<file path="src/rtl/wb_pkg.sv">
`default_nettype none
// ============================================================================
//  Module      : wb_pkg
//  Description : Shared constants and state encoding for the Wishbone
//                request master (data/select widths, FSM state codes).
//  Revision    : 1.0 - initial release
// ============================================================================
package wb_pkg;

    // Bus data width and byte-lane select width (8-bit granularity)
    localparam int c_DW = 32;
    localparam int c_SW = 4;

    // FSM state type and codes
    typedef logic [0:0] wb_state_t;
    localparam logic [0:0] c_ST_IDLE   = 1'b0;
    localparam logic [0:0] c_ST_ACTIVE = 1'b1;

endpackage : wb_pkg
`default_nettype wire

</file>
<file path="src/rtl/wb_watchdog.sv">
`default_nettype none
// ============================================================================
//  Module      : wb_watchdog
//  Description : Loadable down-counter. Loaded when a strobe is issued,
//                decremented on every running cycle, and flags expiry when a
//                running cycle finds the count already at zero.
//  Revision    : 1.0 - initial release
// ============================================================================
module wb_watchdog #(
    parameter int CNTW = 8
) (
    input  logic            clk,
    input  logic            rst,
    input  logic            i_load,
    input  logic [CNTW-1:0] i_load_val,
    input  logic            i_run,
    output logic            o_expire
);

    logic [CNTW-1:0] r_cnt;

    // Count register: load takes priority, otherwise count down while running
    always_ff @(posedge clk or posedge rst) begin
        if (rst) begin
            r_cnt <= '0;
        end else if (i_load) begin
            r_cnt <= i_load_val;
        end else if (i_run && (r_cnt != '0)) begin
            r_cnt <= r_cnt - 1'b1;
        end
    end

    // Expiry is only meaningful on a running (un-acknowledged) cycle
    assign o_expire = i_run && (r_cnt == '0);

endmodule : wb_watchdog
`default_nettype wire

</file>
<file path="src/rtl/wb_req_master.sv">
`default_nettype none
// ============================================================================
//  Module      : wb_req_master
//  Description : Single-outstanding Wishbone B.4 classic-cycle master.
//                Accepts valid/ready requests, drives the bus, and returns
//                a one-cycle response pulse (read data or write completion).
//                A watchdog aborts cycles the slave never acknowledges.
//  Revision    : 1.0 - initial release
// ============================================================================
module wb_req_master
    import wb_pkg::*;
#(
    parameter int AW      = 32,
    parameter int TIMEOUT = 16,
    parameter int CNTW    = 8
) (
    input  logic            CLK_I,
    input  logic            RST_I,
    // request side
    input  logic            req_valid,
    output logic            req_ready,
    input  logic            req_we,
    input  logic [AW-1:0]   req_adr,
    input  logic [c_SW-1:0] req_sel,
    input  logic [c_DW-1:0] req_wdat,
    // response side
    output logic            rsp_valid,
    output logic [c_DW-1:0] rsp_rdat,
    output logic            rsp_err,
    // Wishbone master side
    output logic            CYC_O,
    output logic            STB_O,
    output logic            WE_O,
    output logic [AW-1:0]   ADR_O,
    output logic [c_SW-1:0] SEL_O,
    output logic [c_DW-1:0] DAT_O,
    input  logic [c_DW-1:0] DAT_I,
    input  logic            ACK_I
);

    // The watchdog counter must be able to hold TIMEOUT-1
    generate
        if ((TIMEOUT < 0) || ((TIMEOUT >> CNTW) != 0)) begin : g_bad_timeout
            $error("wb_req_master: TIMEOUT must be in [0, 2**CNTW)");
        end
    endgenerate

    wb_state_t       r_state;
    logic            r_cyc;
    logic            r_stb;
    logic            r_we;
    logic [AW-1:0]   r_adr;
    logic [c_SW-1:0] r_sel;
    logic [c_DW-1:0] r_dat;
    logic            r_rsp_valid;
    logic [c_DW-1:0] r_rsp_rdat;
    logic            r_rsp_err;

    logic            w_active;
    logic            w_ack;
    logic            w_accept;
    logic            w_expire;

    // ACK_I only counts while our strobe is up, so a slave holding ACK
    // permanently high cannot create responses from an idle bus.
    assign w_active  = (r_state == c_ST_ACTIVE);
    assign w_ack     = ACK_I && r_stb;
    assign req_ready = (r_state == c_ST_IDLE) || w_ack;
    assign w_accept  = req_valid && req_ready;

    generate
        if (TIMEOUT > 0) begin : g_wd
            wb_watchdog #(
                .CNTW (CNTW)
            ) u_wd (
                .clk        (CLK_I),
                .rst        (RST_I),
                .i_load     (w_accept),
                .i_load_val (CNTW'(TIMEOUT - 1)),
                .i_run      (w_active && !ACK_I),
                .o_expire   (w_expire)
            );
        end else begin : g_no_wd
            assign w_expire = 1'b0;
        end
    endgenerate

    // Bus-side FSM: load on accept (also back-to-back), release on ACK or abort
    always_ff @(posedge CLK_I or posedge RST_I) begin
        if (RST_I) begin
            r_state <= c_ST_IDLE;
            r_cyc   <= 1'b0;
            r_stb   <= 1'b0;
            r_we    <= 1'b0;
            r_adr   <= '0;
            r_sel   <= '0;
            r_dat   <= '0;
        end else if (w_accept) begin
            r_state <= c_ST_ACTIVE;
            r_cyc   <= 1'b1;
            r_stb   <= 1'b1;
            r_we    <= req_we;
            r_adr   <= req_adr;
            r_sel   <= req_sel;
            r_dat   <= req_we ? req_wdat : '0;
        end else if (w_active && (w_ack || w_expire)) begin
            r_state <= c_ST_IDLE;
            r_cyc   <= 1'b0;
            r_stb   <= 1'b0;
        end
    end

    // Response pulse: data only on acknowledged reads, error only on abort
    always_ff @(posedge CLK_I or posedge RST_I) begin
        if (RST_I) begin
            r_rsp_valid <= 1'b0;
            r_rsp_rdat  <= '0;
            r_rsp_err   <= 1'b0;
        end else begin
            r_rsp_valid <= w_ack || w_expire;
            r_rsp_err   <= w_expire;
            r_rsp_rdat  <= (w_ack && !r_we) ? DAT_I : '0;
        end
    end

    assign CYC_O     = r_cyc;
    assign STB_O     = r_stb;
    assign WE_O      = r_we;
    assign ADR_O     = r_adr;
    assign SEL_O     = r_sel;
    assign DAT_O     = r_dat;
    assign rsp_valid = r_rsp_valid;
    assign rsp_rdat  = r_rsp_rdat;
    assign rsp_err   = r_rsp_err;

endmodule : wb_req_master
`default_nettype wire

</file>
<file path="config.mk">
export PLATFORM = ihp-sg13g2
export DESIGN_NAME = wb_req_master
export DESIGN_NICKNAME = d
export VERILOG_FILES = /design/src/rtl/wb_pkg.sv /design/src/rtl/wb_watchdog.sv /design/src/rtl/wb_req_master.sv
export SDC_FILE = /design/constraint.sdc
export NUM_CORES = 1
export LEC_CHECK = 0
export BUFFER_PORTS_ARGS = -buffer_cell sg13g2_buf_4
export CELL_PAD_IN_SITES_DETAIL_PLACEMENT = 1
export CELL_PAD_IN_SITES_GLOBAL_PLACEMENT = 1
export CORE_MARGIN = 25
export CORE_UTILIZATION = 42
export DETAILED_ROUTE_END_ITERATION = 7
export PLACE_DENSITY_LB_ADDON = 0.1
export REMOVE_ABC_BUFFERS = 1
export SLEW_MARGIN = 0
export SYNTH_ARGS = -nofsm -noshare
export SYNTH_HDL_FRONTEND = slang
export SYNTH_SLANG_ARGS = --single-unit
</file>
<file path="constraint.sdc">
create_clock -name CLK_I -period 5.5 [get_ports CLK_I]
set_input_delay 0.825 -clock CLK_I [delete_from_list [all_inputs] [get_ports CLK_I]]
set_output_delay 0.825 -clock CLK_I [all_outputs]
set_load 0.02 [all_outputs]
</file>
==> results.json <==
{
  "ios": 211,
  "drv_fanout": 1,
  "fmax_ghz": 0.495,
  "clk_pin_slew_ns": 0.03,
  "grt_max_degree": 17,
  "gr-total-overflow": 0,
  "wl_per_cell_um": 34.5,
  "leakage_uw": 0.498,
  "taps": 0,
  "diodes": 0,
  "cp.arrival_ns": 1.20,
  "post_cts_resized": 0,
  "clockBufferDepth": 2,
  "use_metal4": 0,
  "layout.nets": 702,
  "setup_ws_ns": 3.48,
  "cts_buffers": 17,
  "synth_cell_types": 25,
  "drive_gt1_frac": 0.432,
  "post-cts-setup-buffers": 0,
  "crit_required_ns": 4.68,
  "clk_latency_ns": 0.30,
  "ctsHoldBuffers": 0,
  "drtPass1Iterations": 4,
  "drv_cap": 0,
  "ys_ff_latch": 112,
  "placedCellCount": 578,
  "area.growth.synth_to_final_pct": 45.3,
  "fin_cells": 595,
  "top_usage_layer": "Metal2",
  "worst_pin_slew_ns": 0.300,
  "die_h_um": 189,
  "end_kind": "primary output",
  "yosysWarnings": 1,
  "final.setup.tns_ns": 0,
  "hold_violations": 0,
  "worst_hold_slack_ns": 0.284,
  "rows": 36,
  "power_density_nw_per_um2": 181,
  "antenna_found_initial": 0,
  "drt-total-wl_mm": 20.6,
  "grt_setup_unrepaired": "no",
  "status": "complete, but fails checks",
  "drtIter0Drc": 185,
  "rr_worst_depth": 8,
  "period_needed_ns": 2.02,
  "synthesis.instances": 347,
  "viasPerCell": 5.45,
  "use_metal2": 0.194,
  "grt_use_metal3": 0.127,
  "core-area_um2": 18900,
  "min_from": "DAT_O[21]",
  "dieArea_um2": 35800,
  "violations": "max-fanout violations",
  "timing.rr.start": "STB_O",
  "period_share": 0.368,
  "worstSetupStartpointType": "primary input",
  "cts_tree": "done",
  "hold_path_end": "DAT_O[21]",
  "grt_use_total": 0.0785,
  "relSlewSlack": 0.880,
  "synth_area_um2": 8150,
  "finClkSkew_ns": 0.00382,
  "grt_pass1_wl_mm": 30.3,
  "path_class": "primary input to primary output",
  "drc_errors": 0,
  "slew_viol_final": 0,
  "r2r-end": "ADR_O[16]",
  "peakVddDrop_v": 0.00348,
  "place_ws_ns": 3.18,
  "die_x_um": 189,
  "synth.avg_cell_area_um2": 23.5,
  "r2r_setup_slack_ns": 3.84,
  "setup_viol": 0,
  "ant_nets": 0,
  "h-tree-depth": 4,
  "ys_seq_area_frac": 0.673,
  "critPathMaxFanout": 8,
  "cts_root_buffer": "buf_8",
  "hold_depth": 2,
  "cts_num_sinks": 112,
  "grt_pass1_vias": 3680,
  "hpwl_mm": 17.3,
  "gp_congestion": 0.559,
  "hold_class": "flop to flop",
  "vias": 3244,
  "io_buffers": 210,
  "initial_core_util": 0.432
}
logic make-up (layout without fill, tap and decap cells):
group	after synthesis	count (layout)	share of synthesized area
AO/OA/AOI/OAI	44	44	0.0494
multiplexers	37	37	0.0835
AND/OR/NAND/NOR	128	128	0.139
buffers and inverters	26	274	0.0546
flip-flops	112	112	0.673
critical path, cell delays in order:
cell and delay (ns):
buf_4 0.06, nor2b_2 0.13, inv_4 0.08, buf_4 0.10
metrics by stage:
step                      utilization  total power (uW)  instance area (um2)
after global placement          0.587              1500                11100
final                           0.627              2150                11800
after floorplan                     -              1340                 7740
after CTS                       0.627              2170                11800
after global routing            0.627              2220                11800
after detailed placement        0.587              1510                11100
area by class of cell:
cell class,count,area (um2)
Fill cell,1091,7040
Sequential cell,112,5490
Timing Repair Buffer,251,3350
Multi-Input combinational cell,209,2220
Clock buffer,17,749
Inverter,6,38.1
cells in the mapped netlist:
library cell	count	area (um2)
a21o_1	1	12.7
a21oi_1	2	18.1
and2_1	33	299
and3_1	1	12.7
buf_1	8	58.1
buf_16	3	136
buf_8	9	212
dfrbpq_1	112	5490
inv_1	5	27.2
inv_4	1	10.9
mux2_1	32	581
mux2_2	5	99.8
nand2_1	50	363
nand2_2	21	229
nand2b_1	2	18.1
nand3_1	3	27.2
nand3b_1	1	12.7
nand4_1	1	10.9
nor2_1	8	58.1
nor2b_2	1	12.7
nor3_1	2	18.1
nor4_1	1	10.9
nor4_2	2	43.5
o21ai_1	41	372
or2_1	2	18.1
worst max-delay path by stage:
stage,start,to,slack (ns)
2_1_floorplan,RST_I,ADR_O[0],2.55
3_3_place_gp,RST_I,ADR_O[27],3.24
3_5_place_dp,RST_I,ADR_O[27],3.18
4_1_cts,RST_I,ADR_O[27],3.47
5_1_grt,RST_I,ADR_O[13],3.38
6_report,ACK_I,req_ready,3.48
flip-flops by register name, indices dropped and copies added (netlist names):
register         count
STB_O                1
ADR_O               32
WE_O                 1
rsp_valid            1
rsp_rdat            32
SEL_O                4
rsp_err              1
DAT_O               32
g_wd.u_wd.r_cnt      8
power breakdown:
| part | total (uW) | switching (uW) | internal, uW |
|---|---|---|---|
| sequential | 1220 | 29.9 | 1190 |
| clock | 654 | 219 | 435 |
| combinational | 273 | 125 | 148 |
| total | 2150 | 374 | 1770 |
metal layers:
layer   vias to the layer above  wire length, um
Metal1                     1737                -
Metal3                       22             9430
Metal2                     1485            11000
Metal4                        0              112
Metal5                        -                0
cell usage in the layout (no fill, tap or decap), drive strengths merged, types with 2 or more instances in the layout:
cell    instances
and2           33
nand3           3
inv             6
nor2            8
mux2           37
nand2          71
o21ai          41
nor4            3
nor3            2
dfrbpq        112
or2             2
buf           268
a21oi           2
nand2b          2
No activity file was read; power rests on OpenSTA's default activity.
